[config.mk]
export PLATFORM = ihp-sg13g2
export DESIGN_NAME = if_id_decode_flat
export DESIGN_NICKNAME = d
export VERILOG_FILES = /design/src/rtl/if_id_decode_pkg.sv /design/src/rtl/if_id_decode_if.sv /design/src/rtl/if_id_decode_ctrl.sv /design/src/rtl/if_id_decode.sv /design/src/flat_wrapper.sv
export SDC_FILE = /design/constraint.sdc
export NUM_CORES = 1
export LEC_CHECK = 0
export BUFFER_PORTS_ARGS = -buffer_cell sg13g2_buf_2
export CORE_ASPECT_RATIO = 1.25
export CORE_MARGIN = 22
export CORE_UTILIZATION = 47
export DETAILED_ROUTE_END_ITERATION = 10
export PLACE_DENSITY = 0.83
export REMOVE_ABC_BUFFERS = 1
export SYNTH_ARGS = -nofsm -noshare
export SYNTH_HDL_FRONTEND = slang
export SYNTH_HIERARCHICAL = 1
export SYNTH_SLANG_ARGS = --single-unit
[constraint.sdc]
create_clock -name clk -period 1.3 [get_ports clk]
set_input_delay 0.26 -clock clk [delete_from_list [all_inputs] [get_ports clk]]
set_output_delay 0.26 -clock clk [all_outputs]
set_load 0.05 [all_outputs]
[src/rtl/if_id_decode_pkg.sv]
// Shared CPU definitions: MIPS opcode/funct codes, ALU operation encoding and the
// decoded control bundle passed down the pipeline.
package cpu_pkg;

    localparam logic [5:0] OP_RTYPE = 6'h00;
    localparam logic [5:0] OP_J     = 6'h02;
    localparam logic [5:0] OP_BEQ   = 6'h04;
    localparam logic [5:0] OP_ADDI  = 6'h08;
    localparam logic [5:0] OP_LW    = 6'h23;
    localparam logic [5:0] OP_SW    = 6'h2B;

    localparam logic [5:0] FN_JR    = 6'h08;
    localparam logic [5:0] FN_ADD   = 6'h20;
    localparam logic [5:0] FN_SUB   = 6'h22;
    localparam logic [5:0] FN_AND   = 6'h24;
    localparam logic [5:0] FN_OR    = 6'h25;
    localparam logic [5:0] FN_SLT   = 6'h2A;

    typedef enum logic [2:0] {
        ALU_ADD = 3'd0,
        ALU_SUB = 3'd1,
        ALU_SLT = 3'd2,
        ALU_AND = 3'd3,
        ALU_OR  = 3'd4
    } alu_op_t;

    typedef struct packed {
        logic    branch;
        logic    jump;
        logic    jr;
        logic    reg_write;
        logic    mem_read;
        logic    mem_write;
        logic    alu_src;
        logic    reg_dst;
        alu_op_t alu_op;
    } ctrl_t;

    // Instructions whose rt field is a source operand and can therefore need a loaded value.
    function automatic logic reads_rt(input logic [5:0] opcode);
        return (opcode == OP_RTYPE) || (opcode == OP_SW) || (opcode == OP_BEQ);
    endfunction

endpackage

[src/rtl/if_id_decode_if.sv]
// Fetch-side inputs and decoded ID/EX outputs of the if_id_decode stage.
interface if_id_decode_if #(
    parameter int ADDR_W  = 30,
    parameter int INSTR_W = 32
);
    logic [INSTR_W-1:0] instr_in;
    logic [ADDR_W-1:0]  pc_in;
    logic               flush;
    logic               stall_out;
    logic               ex_valid;
    logic [ADDR_W-1:0]  ex_pc;
    logic [4:0]         ex_rs;
    logic [4:0]         ex_rt;
    logic [4:0]         ex_rd;
    logic [15:0]        ex_imm16;
    logic [25:0]        ex_target;
    logic               ex_branch;
    logic               ex_jump;
    logic               ex_jr;
    logic               ex_reg_write;
    logic               ex_mem_read;
    logic               ex_mem_write;
    logic               ex_alu_src;
    logic               ex_reg_dst;
    logic [2:0]         ex_alu_op;
    logic               ex_illegal;

    modport master (
        output instr_in, pc_in, flush,
        input  stall_out, ex_valid, ex_pc, ex_rs, ex_rt, ex_rd, ex_imm16, ex_target,
               ex_branch, ex_jump, ex_jr, ex_reg_write, ex_mem_read, ex_mem_write,
               ex_alu_src, ex_reg_dst, ex_alu_op, ex_illegal
    );

    modport slave (
        input  instr_in, pc_in, flush,
        output stall_out, ex_valid, ex_pc, ex_rs, ex_rt, ex_rd, ex_imm16, ex_target,
               ex_branch, ex_jump, ex_jr, ex_reg_write, ex_mem_read, ex_mem_write,
               ex_alu_src, ex_reg_dst, ex_alu_op, ex_illegal
    );
endinterface

[src/rtl/if_id_decode_ctrl.sv]
// Combinational MIPS-subset decoder: opcode/funct to control bundle, flagging anything
// outside the supported subset as illegal with all control bits cleared.
module ctrl_decoder
    import cpu_pkg::*;
(
    input  logic [5:0] opcode_i,
    input  logic [5:0] funct_i,
    output ctrl_t      ctrl_o,
    output logic       illegal_o
);
    always_comb begin
        ctrl_o    = '0;
        illegal_o = 1'b0;
        case (opcode_i)
            OP_RTYPE: begin
                ctrl_o.reg_write = 1'b1;
                ctrl_o.reg_dst   = 1'b1;
                case (funct_i)
                    FN_ADD:  ctrl_o.alu_op = ALU_ADD;
                    FN_SUB:  ctrl_o.alu_op = ALU_SUB;
                    FN_SLT:  ctrl_o.alu_op = ALU_SLT;
                    FN_AND:  ctrl_o.alu_op = ALU_AND;
                    FN_OR:   ctrl_o.alu_op = ALU_OR;
                    FN_JR: begin
                        ctrl_o    = '0;
                        ctrl_o.jr = 1'b1;
                    end
                    default: begin
                        ctrl_o    = '0;
                        illegal_o = 1'b1;
                    end
                endcase
            end
            OP_LW: begin
                ctrl_o.mem_read  = 1'b1;
                ctrl_o.reg_write = 1'b1;
                ctrl_o.alu_src   = 1'b1;
            end
            OP_SW: begin
                ctrl_o.mem_write = 1'b1;
                ctrl_o.alu_src   = 1'b1;
            end
            OP_BEQ: begin
                ctrl_o.branch = 1'b1;
                ctrl_o.alu_op = ALU_SUB;
            end
            OP_J:    ctrl_o.jump = 1'b1;
            OP_ADDI: begin
                ctrl_o.reg_write = 1'b1;
                ctrl_o.alu_src   = 1'b1;
            end
            default: illegal_o = 1'b1;
        endcase
    end
endmodule

[src/rtl/if_id_decode.sv]
// IF/ID latch feeding a registered ID/EX latch, with load-use stall and flush handling.
module if_id_decode
    import cpu_pkg::*;
#(
    parameter int ADDR_W  = 30,
    parameter int INSTR_W = 32,
    parameter bit HAZ_EN  = 1'b1
) (
    input  logic          clk,
    input  logic          rst,
    if_id_decode_if.slave bus
);
    typedef struct packed {
        logic              valid;
        logic [ADDR_W-1:0] pc;
        logic [4:0]        rs;
        logic [4:0]        rt;
        logic [4:0]        rd;
        logic [15:0]       imm16;
        logic [25:0]       target;
        ctrl_t             ctrl;
        logic              illegal;
    } idex_t;

    logic               ifid_valid_q, ifid_valid_d;
    logic [INSTR_W-1:0] ifid_instr_q, ifid_instr_d;
    logic [ADDR_W-1:0]  ifid_pc_q, ifid_pc_d;
    idex_t              idex_q, idex_d;

    ctrl_t      dec_ctrl;
    logic       dec_illegal;
    logic       hazard;
    logic [4:0] if_rs;
    logic [4:0] if_rt;

    ctrl_decoder u_ctrl_decoder (
        .opcode_i  (ifid_instr_q[31:26]),
        .funct_i   (ifid_instr_q[5:0]),
        .ctrl_o    (dec_ctrl),
        .illegal_o (dec_illegal)
    );

    assign if_rs = ifid_instr_q[25:21];
    assign if_rt = ifid_instr_q[20:16];

    // A load into $0 never creates a dependency, since $0 is hardwired.
    assign hazard = HAZ_EN && idex_q.valid && idex_q.ctrl.mem_read && (idex_q.rt != 5'd0)
                    && ifid_valid_q
                    && ((idex_q.rt == if_rs)
                        || (reads_rt(ifid_instr_q[31:26]) && (idex_q.rt == if_rt)));

    assign bus.stall_out = hazard && !bus.flush;

    always_comb begin
        ifid_valid_d = ifid_valid_q;
        ifid_instr_d = ifid_instr_q;
        ifid_pc_d    = ifid_pc_q;
        idex_d       = '0;
        if (bus.flush) begin
            ifid_valid_d = 1'b0;
        end else if (!hazard) begin
            ifid_valid_d = 1'b1;
            ifid_instr_d = bus.instr_in;
            ifid_pc_d    = bus.pc_in;
            if (ifid_valid_q) begin
                if (dec_illegal) begin
                    idex_d.illegal = 1'b1;
                end else begin
                    idex_d.valid  = 1'b1;
                    idex_d.pc     = ifid_pc_q;
                    idex_d.rs     = if_rs;
                    idex_d.rt     = if_rt;
                    idex_d.rd     = ifid_instr_q[15:11];
                    idex_d.imm16  = ifid_instr_q[15:0];
                    idex_d.target = ifid_instr_q[25:0];
                    idex_d.ctrl   = dec_ctrl;
                end
            end
        end
    end

    always_ff @(posedge clk or negedge rst) begin
        if (!rst) begin
            ifid_valid_q <= 1'b0;
            ifid_instr_q <= '0;
            ifid_pc_q    <= '0;
            idex_q       <= '0;
        end else begin
            ifid_valid_q <= ifid_valid_d;
            ifid_instr_q <= ifid_instr_d;
            ifid_pc_q    <= ifid_pc_d;
            idex_q       <= idex_d;
        end
    end

    assign bus.ex_valid     = idex_q.valid;
    assign bus.ex_pc        = idex_q.pc;
    assign bus.ex_rs        = idex_q.rs;
    assign bus.ex_rt        = idex_q.rt;
    assign bus.ex_rd        = idex_q.rd;
    assign bus.ex_imm16     = idex_q.imm16;
    assign bus.ex_target    = idex_q.target;
    assign bus.ex_branch    = idex_q.ctrl.branch;
    assign bus.ex_jump      = idex_q.ctrl.jump;
    assign bus.ex_jr        = idex_q.ctrl.jr;
    assign bus.ex_reg_write = idex_q.ctrl.reg_write;
    assign bus.ex_mem_read  = idex_q.ctrl.mem_read;
    assign bus.ex_mem_write = idex_q.ctrl.mem_write;
    assign bus.ex_alu_src   = idex_q.ctrl.alu_src;
    assign bus.ex_reg_dst   = idex_q.ctrl.reg_dst;
    assign bus.ex_alu_op    = idex_q.ctrl.alu_op;
    assign bus.ex_illegal   = idex_q.illegal;
endmodule

[src/flat_wrapper.sv]
// flat-port wrapper written by rule: the top's interface ports become plain ports
module if_id_decode_flat import cpu_pkg::*;
#(
    parameter int ADDR_W  = 30,
    parameter int INSTR_W = 32,
    parameter bit HAZ_EN  = 1'b1
)
  (clk, rst, bus_instr_in, bus_pc_in, bus_flush, bus_stall_out, bus_ex_valid, bus_ex_pc, bus_ex_rs, bus_ex_rt, bus_ex_rd, bus_ex_imm16, bus_ex_target, bus_ex_branch, bus_ex_jump, bus_ex_jr, bus_ex_reg_write, bus_ex_mem_read, bus_ex_mem_write, bus_ex_alu_src, bus_ex_reg_dst, bus_ex_alu_op, bus_ex_illegal);
  if_id_decode_if #(.ADDR_W(ADDR_W), .INSTR_W(INSTR_W)) bus_i ();
  input  logic clk;
  input  logic rst;
  input wire logic [$bits(bus_i.instr_in)-1:0] bus_instr_in;
  input wire logic [$bits(bus_i.pc_in)-1:0] bus_pc_in;
  input wire logic [$bits(bus_i.flush)-1:0] bus_flush;
  output wire logic [$bits(bus_i.stall_out)-1:0] bus_stall_out;
  output wire logic [$bits(bus_i.ex_valid)-1:0] bus_ex_valid;
  output wire logic [$bits(bus_i.ex_pc)-1:0] bus_ex_pc;
  output wire logic [$bits(bus_i.ex_rs)-1:0] bus_ex_rs;
  output wire logic [$bits(bus_i.ex_rt)-1:0] bus_ex_rt;
  output wire logic [$bits(bus_i.ex_rd)-1:0] bus_ex_rd;
  output wire logic [$bits(bus_i.ex_imm16)-1:0] bus_ex_imm16;
  output wire logic [$bits(bus_i.ex_target)-1:0] bus_ex_target;
  output wire logic [$bits(bus_i.ex_branch)-1:0] bus_ex_branch;
  output wire logic [$bits(bus_i.ex_jump)-1:0] bus_ex_jump;
  output wire logic [$bits(bus_i.ex_jr)-1:0] bus_ex_jr;
  output wire logic [$bits(bus_i.ex_reg_write)-1:0] bus_ex_reg_write;
  output wire logic [$bits(bus_i.ex_mem_read)-1:0] bus_ex_mem_read;
  output wire logic [$bits(bus_i.ex_mem_write)-1:0] bus_ex_mem_write;
  output wire logic [$bits(bus_i.ex_alu_src)-1:0] bus_ex_alu_src;
  output wire logic [$bits(bus_i.ex_reg_dst)-1:0] bus_ex_reg_dst;
  output wire logic [$bits(bus_i.ex_alu_op)-1:0] bus_ex_alu_op;
  output wire logic [$bits(bus_i.ex_illegal)-1:0] bus_ex_illegal;
  assign bus_i.instr_in = bus_instr_in;
  assign bus_i.pc_in = bus_pc_in;
  assign bus_i.flush = bus_flush;
  assign bus_stall_out = bus_i.stall_out;
  assign bus_ex_valid = bus_i.ex_valid;
  assign bus_ex_pc = bus_i.ex_pc;
  assign bus_ex_rs = bus_i.ex_rs;
  assign bus_ex_rt = bus_i.ex_rt;
  assign bus_ex_rd = bus_i.ex_rd;
  assign bus_ex_imm16 = bus_i.ex_imm16;
  assign bus_ex_target = bus_i.ex_target;
  assign bus_ex_branch = bus_i.ex_branch;
  assign bus_ex_jump = bus_i.ex_jump;
  assign bus_ex_jr = bus_i.ex_jr;
  assign bus_ex_reg_write = bus_i.ex_reg_write;
  assign bus_ex_mem_read = bus_i.ex_mem_read;
  assign bus_ex_mem_write = bus_i.ex_mem_write;
  assign bus_ex_alu_src = bus_i.ex_alu_src;
  assign bus_ex_reg_dst = bus_i.ex_reg_dst;
  assign bus_ex_alu_op = bus_i.ex_alu_op;
  assign bus_ex_illegal = bus_i.ex_illegal;
  if_id_decode #(.ADDR_W(ADDR_W), .INSTR_W(INSTR_W), .HAZ_EN(HAZ_EN)) u_core (.clk(clk), .rst(rst), .bus(bus_i));
endmodule
Word-level counts from Yosys, hierarchy flattened
Index checks and enable logic that the tools add are counted.
{"block": "classes", "n_eq_ne": 14, "bitwise": 2, "mux": 20, "reduce_logical": 18}
{"cell": "$mux W100", "n": 3}
{"cell": "$mux W99", "n": 1}
{"cell": "$eq A6 B6 Y1 const B", "n": 7}
{"cell": "$pmux W1 S2", "n": 7}
{"cell": "$eq A6 B4 Y1 const B", "n": 2}
{"cell": "$pmux W3 S4", "n": 1}
{"cell": "$pmux W6 S2", "n": 1}
{"cell": "$eq A5 B5 Y1", "n": 2}
{"cell": "$reduce_or A5 Y1", "n": 2}
{"cell": "$eq A6 B2 Y1 const B", "n": 1}
{"cell": "$eq A6 B3 Y1 const B", "n": 1}
{"cell": "$logic_and A1 B1 Y1", "n": 6}
{"cell": "$logic_not A6 Y1", "n": 1}
{"cell": "$mux W1", "n": 6}
{"cell": "$pmux W3 S2", "n": 1}
{"cell": "$reduce_or A6 Y1", "n": 1}
{"cell": "$reduce_bool A5 Y1", "n": 1}
{"cell": "$logic_or A1 B1 Y1", "n": 3}
{"cell": "$reduce_or A3 Y1", "n": 1}
{"cell": "$ne A2 B2 Y1 const B", "n": 1}
{"cell": "$not A1 Y1", "n": 2}
{"cell": "$reduce_and A2 Y1", "n": 1}
{"cell": "$reduce_or A2 Y1", "n": 1}
{"cell": "$logic_not A1 Y1", "n": 1}
{"block": "totals", "reg_bits": 163, "output_inout_bits": 101}

Longest topological paths before layout
Gate-level depths: netlist (run 1).
{"block": "logic_depth", "depth_word": 8, "depth_mapped": 10, "ltp_nobuf": 7}

Hierarchy
The synthesis (run 1) kept the hierarchy.
{"module": "if_id_decode", "cells_each": 341, "area_each_um2": 9166.3, "seq_area_each_um2": 6466.5, "instances": 1}
{"module": "ctrl_decoder", "cells_each": 43, "area_each_um2": 420.9, "seq_area_each_um2": 0.0, "instances": 1}

Worst setup path before layout (run 1)
OpenSTA, ideal clock, no wires.
{"block": "synth_timing", "path_kind": "register to output", "start": "register u_core/bus.ex_target[16] (netlist name)", "end": "output port bus_stall_out", "t_arrival_ns": 1.205, "stages_incl_launch_ff": 5, "path_slack_ns": -0.165, "required_time_ns": 1.040, "path_buffers": 0, "cell_sequence": "dfrbpq_1 xor2_1 nor4_2 nand4_1 a21oi_1"}
{"item": "end, declared", "line_no": "flat_wrapper.sv:15", "source": "output wire logic [$bits(bus_i.stall_out)-1:0] bus_stall_out;"}

Worst setup path in the final report (run 1)
{"block": "layout_timing", "start": "register u_core.ifid_instr_q[26]", "end": "output port bus_stall_out"}
{"block": "layout_between", "elab_chain_cells": 7, "elab_cells_between_ends": 9, "classes_between": "eq/ne: 2; reduce/logical: 7"}
{"item": "start, declared", "line_no": "if_id_decode.sv:26", "source": "logic [INSTR_W-1:0] ifid_instr_q, ifid_instr_d;"}
{"item": "start signal, assigned", "line_no": "if_id_decode.sv:90", "source": "ifid_instr_q <= ifid_instr_d;"}
{"item": "$eq A6 B6 Y1 / $logic_not A6 Y1 (equally long branches)", "line_no": "if_id_decode_pkg.sv:41", "source": "return (opcode == OP_RTYPE) || (opcode == OP_SW) || (opcode == OP_BEQ);"}
{"item": "$logic_or A1 B1 Y1", "line_no": "if_id_decode_pkg.sv:41"}
{"item": "$logic_or A1 B1 Y1 (*)", "line_no": "if_id_decode_pkg.sv:41"}
{"item": "$logic_and A1 B1 Y1 (*)", "line_no": "if_id_decode.sv:50", "source": "|| (reads_rt(ifid_instr_q[31:26]) && (idex_q.rt == if_rt)));"}
{"item": "$logic_or A1 B1 Y1 (*)", "line_no": "if_id_decode.sv:50"}
{"item": "$logic_and A1 B1 Y1 (*)", "line_no": "if_id_decode.sv:49", "source": "&& ((idex_q.rt == if_rs)"}
{"item": "$logic_and A1 B1 Y1 (*)", "line_no": "if_id_decode.sv:52", "source": "assign bus.stall_out = hazard && !bus.flush;"}
Every way passes the cells marked *; elsewhere a longest branch is shown, timed or not.

==> impl_metrics.toml, run 1 <==
[synthesis]
netlist_instances = 384
seq_area_frac_synth = 0.674
ys_ff_latch = 132
mappedNetlistArea_sq_um = 9590
syn_avg_cell_area_sq_um = 25.0
synth-main-ff-cell = "dfrbpq_1"
synth.distinct_cells = 32
yosysWarnings = 5

[setup_path]
critPathMaxFanout = 6
path_class = "flop to output port"
reg2reg_slack_ns = -0.16
rr_startpoint = "u_core/bus.ex_target[19]"
cp.arrival_ns = 1.33
critical_path.cell_chain = "nand4_1 -> o21ai_1 -> nand4_1 -> buf_1 -> a21oi_2 -> buf_8"
worstSetupEndpointType = "output port"
cpPeakStageDelay_ns = 0.21
required_ns = 1.04
critPathLaunchType = "flop"
reg2reg_to = "u_core/bus.ex_target[2]"
slowest_stage = "dfrbpq_2"
cp_common_cell = "nand4_1"
worstRegToRegCells = 10

[clocking]
cts.sinks = 132
clkLatencyLatePin_ns = 0.37
cts_hold_buf = 0
cts_made_buffers = 49
cts_tree = "done"
cts-root-buf = "buf_8"
clockBufferDepth = 3
h-tree-depth = 5
clk_pin_slew_worst_paths_ns = 0.02

[placement]
routabilityCongestion = 0.564
place_ws_ns = -0.116
placed_area_sq_um = 11500
io_buffers = 165
detailed_place_hpwl_um = 15000

[hold_path]
min_to = "u_core/ifid_valid_q"
whs_path_depth = 2
hp-start = "bus_flush"
hold_class = "primary input to flop"

[power]
cellLeakagePower_nw = 548
power_density_nw_per_um2 = 849
vdd_drop_max_mv = 20.2

[floorplan]
die_w_um = 172
die_h_um = 204
boundaryPins = 166
core-area_sq_um = 20200
die_area_sq_um = 35000
nWellTaps = 0
fp-row-count = 42
start_util = 0.475

[route]
wl_metal2_um = 11100
drt_pass1_iterations = 5
wl_metal3_um = 7750
wl_um = 19400
route.detailed.drc = 0
wl_per_cell_um = 28.7
route.metal4.wl_um = 506
drt-vias-per-instance = 5.37
ant_nets = 0
drtIter0Drc = 138
routed-via-count = 3632

[final_layout]
nNetsFinal = 739
drive_gt1_frac = 0.396
diodes = 0
area_growth_pct = 42.4
fillers = 885
final_cell_mix = "174 x buf_2, 124 x dfrbpq_1, 84 x buf_1"
final_common_cell = "buf_2"
post-route-cell-area_sq_um = 13700

[global_route]
grt_usage = 0.0762
grt_pass1_wl_um = 28900
grt_max_degree = 17
antenna_found_initial = 0
grt_pass1_vias = 3838
grt-ovfl-total = 0

[timing]
drv_fanout = 1
slew_violations = 0
hold_violations = 0
clock_skew_ns = 0.0103
finalWorstSetupSlack_ns = -0.291
min_period_ns = 1.59
fin_crit_sh = 1.22
slew_headroom = 0.912
tightest_slew_ns = 0.220
setup_viol = 130
fmax_ghz = 0.629
rsz0062_at_grt = "yes"

[run_status]
status = "complete, but fails checks"
failed_checks = "fanout limit, setup timing"

[job]
cap_violations = 0
-- worst max path at each step --
stage / startpoint / endpoint / slack, ns / cells past startpoint
6_report: u_core/ifid_instr_q[26] / bus_stall_out / -0.29 / 6
3_3_place_gp: u_core/ifid_instr_q[27] / u_core/ifid_instr_q[7] / -0.07 / 7
3_5_place_dp: u_core/ifid_instr_q[26] / u_core/ifid_pc_q[2] / -0.12 / 7
4_1_cts: u_core/ifid_instr_q[26] / bus_stall_out / -0.25 / 6
2_1_floorplan: u_core/bus.ex_target[18] / u_core/ifid_instr_q[0] / -1.35 / 5
5_1_grt: u_core/ifid_instr_q[26] / bus_stall_out / -0.35 / 6
-- stage by stage --
| stage | TNS, ns | power (mW) | util | hold WS, ns | instances |
|---|---|---|---|---|---|
| 6_report | -11.26 | 11.6 | 0.676 | 0.0517 | 676 |
| 5_1_grt | -21.70 | 11.9 | 0.676 | 0.0274 | 676 |
| 4_1_cts | -9.04 | 11.7 | 0.674 | 0.0260 | 671 |
| 3_5_place_dp | -10.16 | 6.49 | 0.572 | 0.266 | 606 |
| 3_3_place_gp | -5.82 | 6.45 | 0.571 | 0.263 | 605 |
| 2_1_floorplan | -122.35 | 6.17 | - | 0.255 | 338 |
-- registers in the layout, indices dropped and copies added (netlist names) --
name / flops
u_core/bus.ex_branch: 1
u_core/ifid_valid_q: 1
u_core/bus.ex_pc: 30
u_core/bus.ex_reg_write: 1
u_core/bus.ex_reg_dst: 1
u_core/bus.ex_target: 25
u_core/bus.ex_alu_src: 1
u_core/bus.ex_jump: 1
u_core/ifid_pc_q: 30
u_core/bus.ex_jr: 1
u_core/bus.ex_alu_op: 3
u_core/bus.ex_rs: 1
u_core/bus.ex_mem_read: 1
u_core/bus.ex_mem_write: 1
u_core/ifid_instr_q: 32
u_core/bus.ex_valid: 1
u_core/bus.ex_illegal: 1
-- critical path, delay by kind of cell (launching register included) --
| kind | cells | cell delay (ns) |
|---|---|---|
| buffers and inverters | 2 | 0.22 |
| AO/OA/AOI/OAI | 2 | 0.25 |
| flip-flops | 1 | 0.21 |
| AND/OR/NAND/NOR | 2 | 0.30 |
-- synth_stat cells, types with 2 or more instances --
library cell / n / area share
a21oi_1: 5 / 0.0047
a21oi_2: 2 / 0.0030
and2_1: 67 / 0.063
and4_1: 2 / 0.0030
buf_1: 31 / 0.023
buf_16: 3 / 0.014
buf_2: 3 / 0.0028
buf_8: 8 / 0.020
dfrbpq_1: 132 / 0.67
inv_1: 7 / 0.0040
mux2_1: 62 / 0.12
nand2_1: 7 / 0.0053
nand2b_1: 3 / 0.0028
nand3_1: 4 / 0.0038
nand4_1: 3 / 0.0034
nor2_1: 8 / 0.0061
nor3_1: 4 / 0.0038
nor4_1: 6 / 0.0068
nor4_2: 2 / 0.0045
o21ai_1: 4 / 0.0038
or2_1: 2 / 0.0019
xor2_1: 9 / 0.014
-- area by class of cell --
type	instances	area, sq um	share of cell area
inverters	7	38.1	0.00279
flip-flops and latches	132	6480	0.475
multi-input cells	199	2520	0.185
clock inverters	4	21.8	0.00159
repair buffers	285	3090	0.226
clock buffers	49	1500	0.110
-- power breakdown --
part           internal (mW)  total, mW  switching [mW]
Combinational          0.376      0.706           0.330
Sequential              5.72       5.81          0.0925
Clock                   3.65       5.08            1.43
Total                   9.74       11.6            1.85
-- cell families (layout without fill, tap and decap cells) --
group | after synthesis | count (layout) | synth area share
compound gates | 13 | 13 | 0.0144
flops | 132 | 132 | 0.674
xor+xnor | 10 | 10 | 0.0151
simple gates | 114 | 114 | 0.113
buf+inv | 53 | 345 | 0.0657
mux | 62 | 62 | 0.117
-- routing by layer --
layer | up-vias | track usage | part of all wire
Metal2 | 1607 | 0.206 | 0.57
Metal3 | 65 | 0.108 | 0.40
Metal1 | 1960 | - | -
Metal5 | - | 0 | 0
Metal4 | 0 | 0.00130 | 0.026
-- repair_timing --
item,CTS,global route
endpoints found under the setup margin,128,131
pin swaps,15,8
setup buffers,14,7
cloned,0,0
resized for setup,41,4
Note: power is estimated with default switching activity, not from simulation.
==> run 2, diff against run 1 <==
CORE_ASPECT_RATIO = unset   (was 1.25)
==> impl_metrics.toml, run 2 (synthesis results as in run 1) <==
[route]
route.detailed.drc = 0
drt_pass1_iterations = 4
wl_metal2_um = 11100
wl_per_cell_um = 29.6
drtIter0Drc = 269
routed-via-count = 3659
wl_um = 20100
ant_nets = 0
wl_metal3_um = 8550
route.metal4.wl_um = 436
drt-vias-per-instance = 5.39

[run_status]
status = "complete, but fails checks"
failed_checks = "fanout limit, setup timing"

[power]
cellLeakagePower_nw = 538
pwr-share-comb = 0.061
seqPwrFrac = 0.500
net-switching-power_mw = 1.87
internal_power_mw = 9.74
vdd_drop_max_mv = 9.76
power_density_nw_per_um2 = 855
switching_share = 0.161
power_frac_clock = 0.439
finalPower_mw = 11.6

[clocking]
clkLatencyLatePin_ns = 0.36
cts_made_buffers = 49
cts-root-buf = "buf_8"
cts.sinks = 132
clockBufferDepth = 3
cts_tree = "done"
h-tree-depth = 5
clk_pin_slew_worst_paths_ns = 0.02

[final_layout]
multi_input_area_sq_um = 2510
final_cell_mix = "175 x buf_2, 123 x dfrbpq_1, 82 x buf_1"
largest_reg_flops = 32
ff_latch_area_sq_um = 6480
final_common_cell = "buf_2"
top_register = "u_core/ifid_instr_q"
drive_gt1_frac = 0.402
area_growth_pct = 41.7
fillers = 854
diodes = 0
nNetsFinal = 742

[floorplan]
fp-row-count = 37
die_h_um = 187
die_w_um = 187
boundaryPins = 166
core-area_sq_um = 19900
nWellTaps = 0
die_area_sq_um = 34900
start_util = 0.481

[placement]
routabilityCongestion = 0.563
detailed_place_hpwl_um = 15000
io_buffers = 165
place_ws_ns = -0.0918

[job]
cap_violations = 0

[timing]
rsz0062_at_grt = "yes"
tightest_slew_ns = 0.255
fin_crit_sh = 1.25
slew_headroom = 0.898
fmax_ghz = 0.616
drv_fanout = 1
finalWorstSetupSlack_ns = -0.324
tns_ns = -10.83
clock_skew_ns = 0.00765
worst_hold_slack_ns = 0.0360
setup_viol = 130
slew_violations = 0
hold_violations = 0
min_period_ns = 1.62

[global_route]
grt_pass1_vias = 3982
grt_usage = 0.0766
grt_pass1_wl_um = 29500
grt-ovfl-total = 0
grt_max_degree = 17
antenna_found_initial = 0

[setup_path]
critPathMaxFanout = 5
path_class = "flop to output port"
worstSetupEndpointType = "output port"
cp.arrival_ns = 1.36
required_ns = 1.04
critPathLaunchType = "flop"

[hold_path]
hold_class = "primary input to flop"
==> run 2: critical path: stages, from the launching register on <==
cell      delay (ns)
dfrbpq_2        0.20
xor2_1          0.12
nor4_2          0.15
nand4_1         0.17
buf_2           0.12
buf_2           0.08
a21oi_2         0.07
buf_8           0.10
==> run 2: timing repair <==
item / 4_1_cts / 5_1_grt
setup buffers: 14 / 13
pin swaps: 10 / 8
hold buffers: 0 / 0
setup endpoints to repair: 113 / 131
gates resized for setup: 38 / 15
==> run 2: final cells by class <==
cell class	count	share of cell area
inverter	7	0.00281
clock inverter	4	0.00160
sequential	132	0.477
multi-input combinational	199	0.185
clock buffer	49	0.111
timing repair buffer	288	0.223
==> run 2: routing by layer <==
layer | GRT usage | share of wire | vias up
Metal5 | 0 | 0 | -
Metal1 | - | - | 1959
Metal3 | 0.116 | 0.43 | 63
Metal4 | 0 | 0.022 | 0
Metal2 | 0.201 | 0.55 | 1637
==> run 2: power groups by stage <==
| stage | logic, mW | clock network (mW) | registers [mW] |
|---|---|---|---|
| 2_1_floorplan | 0.251 | 0 | 5.92 |
| 3_3_place_gp | 0.619 | 0 | 5.83 |
| 3_5_place_dp | 0.637 | 0 | 5.84 |
| 4_1_cts | 0.673 | 5.14 | 5.81 |
| 5_1_grt | 0.763 | 5.33 | 5.83 |
| 6_report | 0.707 | 5.09 | 5.81 |
==> run 2: path summary, 6_finish.rpt <==
kind	start	slack [ns]	depth (start not counted)	to
max	u_core/bus.ex_target[19]	-0.32	7	bus_stall_out
min	bus_flush	0.04	2	u_core/ifid_valid_q
max reg2reg	u_core/ifid_instr_q[31]	-0.12	10	u_core/bus.ex_alu_src
min reg2reg	u_core/ifid_pc_q[13]	0.27	1	u_core/bus.ex_pc[13]
max in group asynchronous	rst	0.72	4	u_core/bus.ex_pc[22]
min in group asynchronous	rst	0.12	1	u_core/bus.ex_pc[23]
==> run 2: metrics by stage <==
step / instance area (sq um) / cells / utilization
2_1_floorplan: 9000 / 338 / -
3_3_place_gp: 11500 / 605 / 0.577
3_5_place_dp: 11500 / 605 / 0.577
4_1_cts: 13400 / 671 / 0.670
5_1_grt: 13600 / 679 / 0.681
6_report: 13600 / 679 / 0.681
==> run 3, diff against run 2 <==
RECOVER_POWER = 50   (was unset)
==> impl_metrics.toml, run 3 (synthesis results as in run 1) <==
[run_status]
status = "complete, but fails checks"
failed_checks = "fanout limit, setup timing"

[timing]
fmax_ghz = 0.615
tightest_slew_ns = 0.255
drv_fanout = 1
hold_violations = 0
rsz0062_at_grt = "yes"
clock_skew_ns = 0.00774
min_period_ns = 1.63
setup_viol = 130
slew_headroom = 0.898
fin_crit_sh = 1.25
slew_violations = 0
worst_hold_slack_ns = 0.0376
finalWorstSetupSlack_ns = -0.327

[placement]
routabilityCongestion = 0.563
io_buffers = 165
detailed_place_hpwl_um = 15000
place_ws_ns = -0.0918

[route]
drtIter0Drc = 262
wl_metal3_um = 8550
drt-vias-per-instance = 5.38
wl_um = 20100
drt_pass1_iterations = 4
route.metal4.wl_um = 436
routed-via-count = 3653
route.detailed.drc = 0
ant_nets = 0
wl_metal2_um = 11100
wl_per_cell_um = 29.5

[global_route]
grt_pass1_wl_um = 29500
antenna_found_initial = 0
top_usage_layer = "Metal2"
grt_use_metal4 = 0
grt-ovfl-total = 0
grtUsagemetal2 = 0.201
grt_pass1_vias = 3982
grt.metal3_usage = 0.116
grt_max_degree = 17
grt_usage = 0.0766

[setup_path]
rr_startpoint = "u_core/ifid_instr_q[31]"
critPathLaunchType = "flop"
cpPeakStageDelay_ns = 0.20
slowest_stage = "dfrbpq_2"
critPathMaxFanout = 5
crit_family = "simple AND/OR/NAND/NOR gates"
reg2reg_slack_ns = -0.12
worstRegToRegCells = 10
reg2reg_to = "u_core/bus.ex_alu_src"
worstSetupEndpointType = "output port"
path_class = "flop to output port"
cp_common_cell = "buf_2"
crit_buf_inv = 3
startpoint = "u_core/bus.ex_target[19]"
cp.arrival_ns = 1.37
critical_path.cell_chain = "xor2_1 -> nor4_2 -> nand4_1 -> buf_2 -> buf_2 -> a21oi_2 -> buf_8"
required_ns = 1.04

[floorplan]
fp-row-count = 37
nWellTaps = 0
die_h_um = 187
die_w_um = 187
die_area_sq_um = 34900
boundaryPins = 166
core-area_sq_um = 19900
start_util = 0.481

[clocking]
cts-root-buf = "buf_8"
cts_hold_buf = 0
cts_made_buffers = 49
cts_tree = "done"
cts.sinks = 132
clockBufferDepth = 3
h-tree-depth = 5
clk_pin_slew_worst_paths_ns = 0.02
clkLatencyLatePin_ns = 0.36

[final_layout]
final_common_cell = "buf_2"
largest_reg_flops = 32
final_cell_mix = "172 x buf_2, 123 x dfrbpq_1, 87 x buf_1"
top_register = "u_core/ifid_instr_q"
drive_gt1_frac = 0.395
area_growth_pct = 41.4
nNetsFinal = 742
diodes = 0

[power]
power_density_nw_per_um2 = 856
vdd_drop_max_mv = 9.76
cellLeakagePower_nw = 539

[hold_path]
hold_class = "primary input to flop"
hp-start = "bus_flush"
min_to = "u_core/ifid_valid_q"
whs_path_depth = 2

[job]
cap_violations = 0
## run 3: routing by layer
metal,vias up,share of wire
Metal5,-,0
Metal4,0,0.022
Metal3,62,0.43
Metal2,1631,0.55
Metal1,1960,-
## run 3: cell type report
cell class / count / area [sq um]
clock buffer: 49 / 1500
sequential: 132 / 6480
clock inverter: 4 / 21.8
inverter: 7 / 38.1
timing repair buffer: 288 / 3000
fill: 859 / 6380
multi-input combinational: 199 / 2510
## run 3: worst max path at each step
stage	depth (start not counted)	slack (ns)	end
6_report	7	-0.33	bus_stall_out
5_1_grt	7	-0.44	bus_stall_out
4_1_cts	7	-0.32	bus_stall_out
3_5_place_dp	7	-0.09	u_core/ifid_instr_q[11]
3_3_place_gp	8	-0.05	u_core/ifid_instr_q[10]
2_1_floorplan	5	-1.35	u_core/ifid_instr_q[0]
## run 3: metrics by stage
stage	TNS (ns)	utilization	total power [mW]	instances	cell area (sq um)
after floorplan	-122.35	-	6.17	338	9000
after global placement	-2.54	0.577	6.45	605	11500
after detailed placement	-5.69	0.577	6.48	605	11500
after CTS	-11.91	0.670	11.6	671	13400
after global routing	-24.34	0.680	11.9	679	13600
final	-10.96	0.680	11.6	679	13600
## run 3: repair_timing
item,in CTS,in global routing
gates resized for setup,38,15
setup buffers,14,13
pin swaps,10,8
hold endpoints to repair,0,0
setup endpoints to repair,113,131
## run 3: power by group
group	switching (mW)	internal, mW	total (mW)
clock network	1.44	3.65	5.09
registers	0.0902	5.72	5.81
logic	0.333	0.369	0.702
total	1.87	9.74	11.6
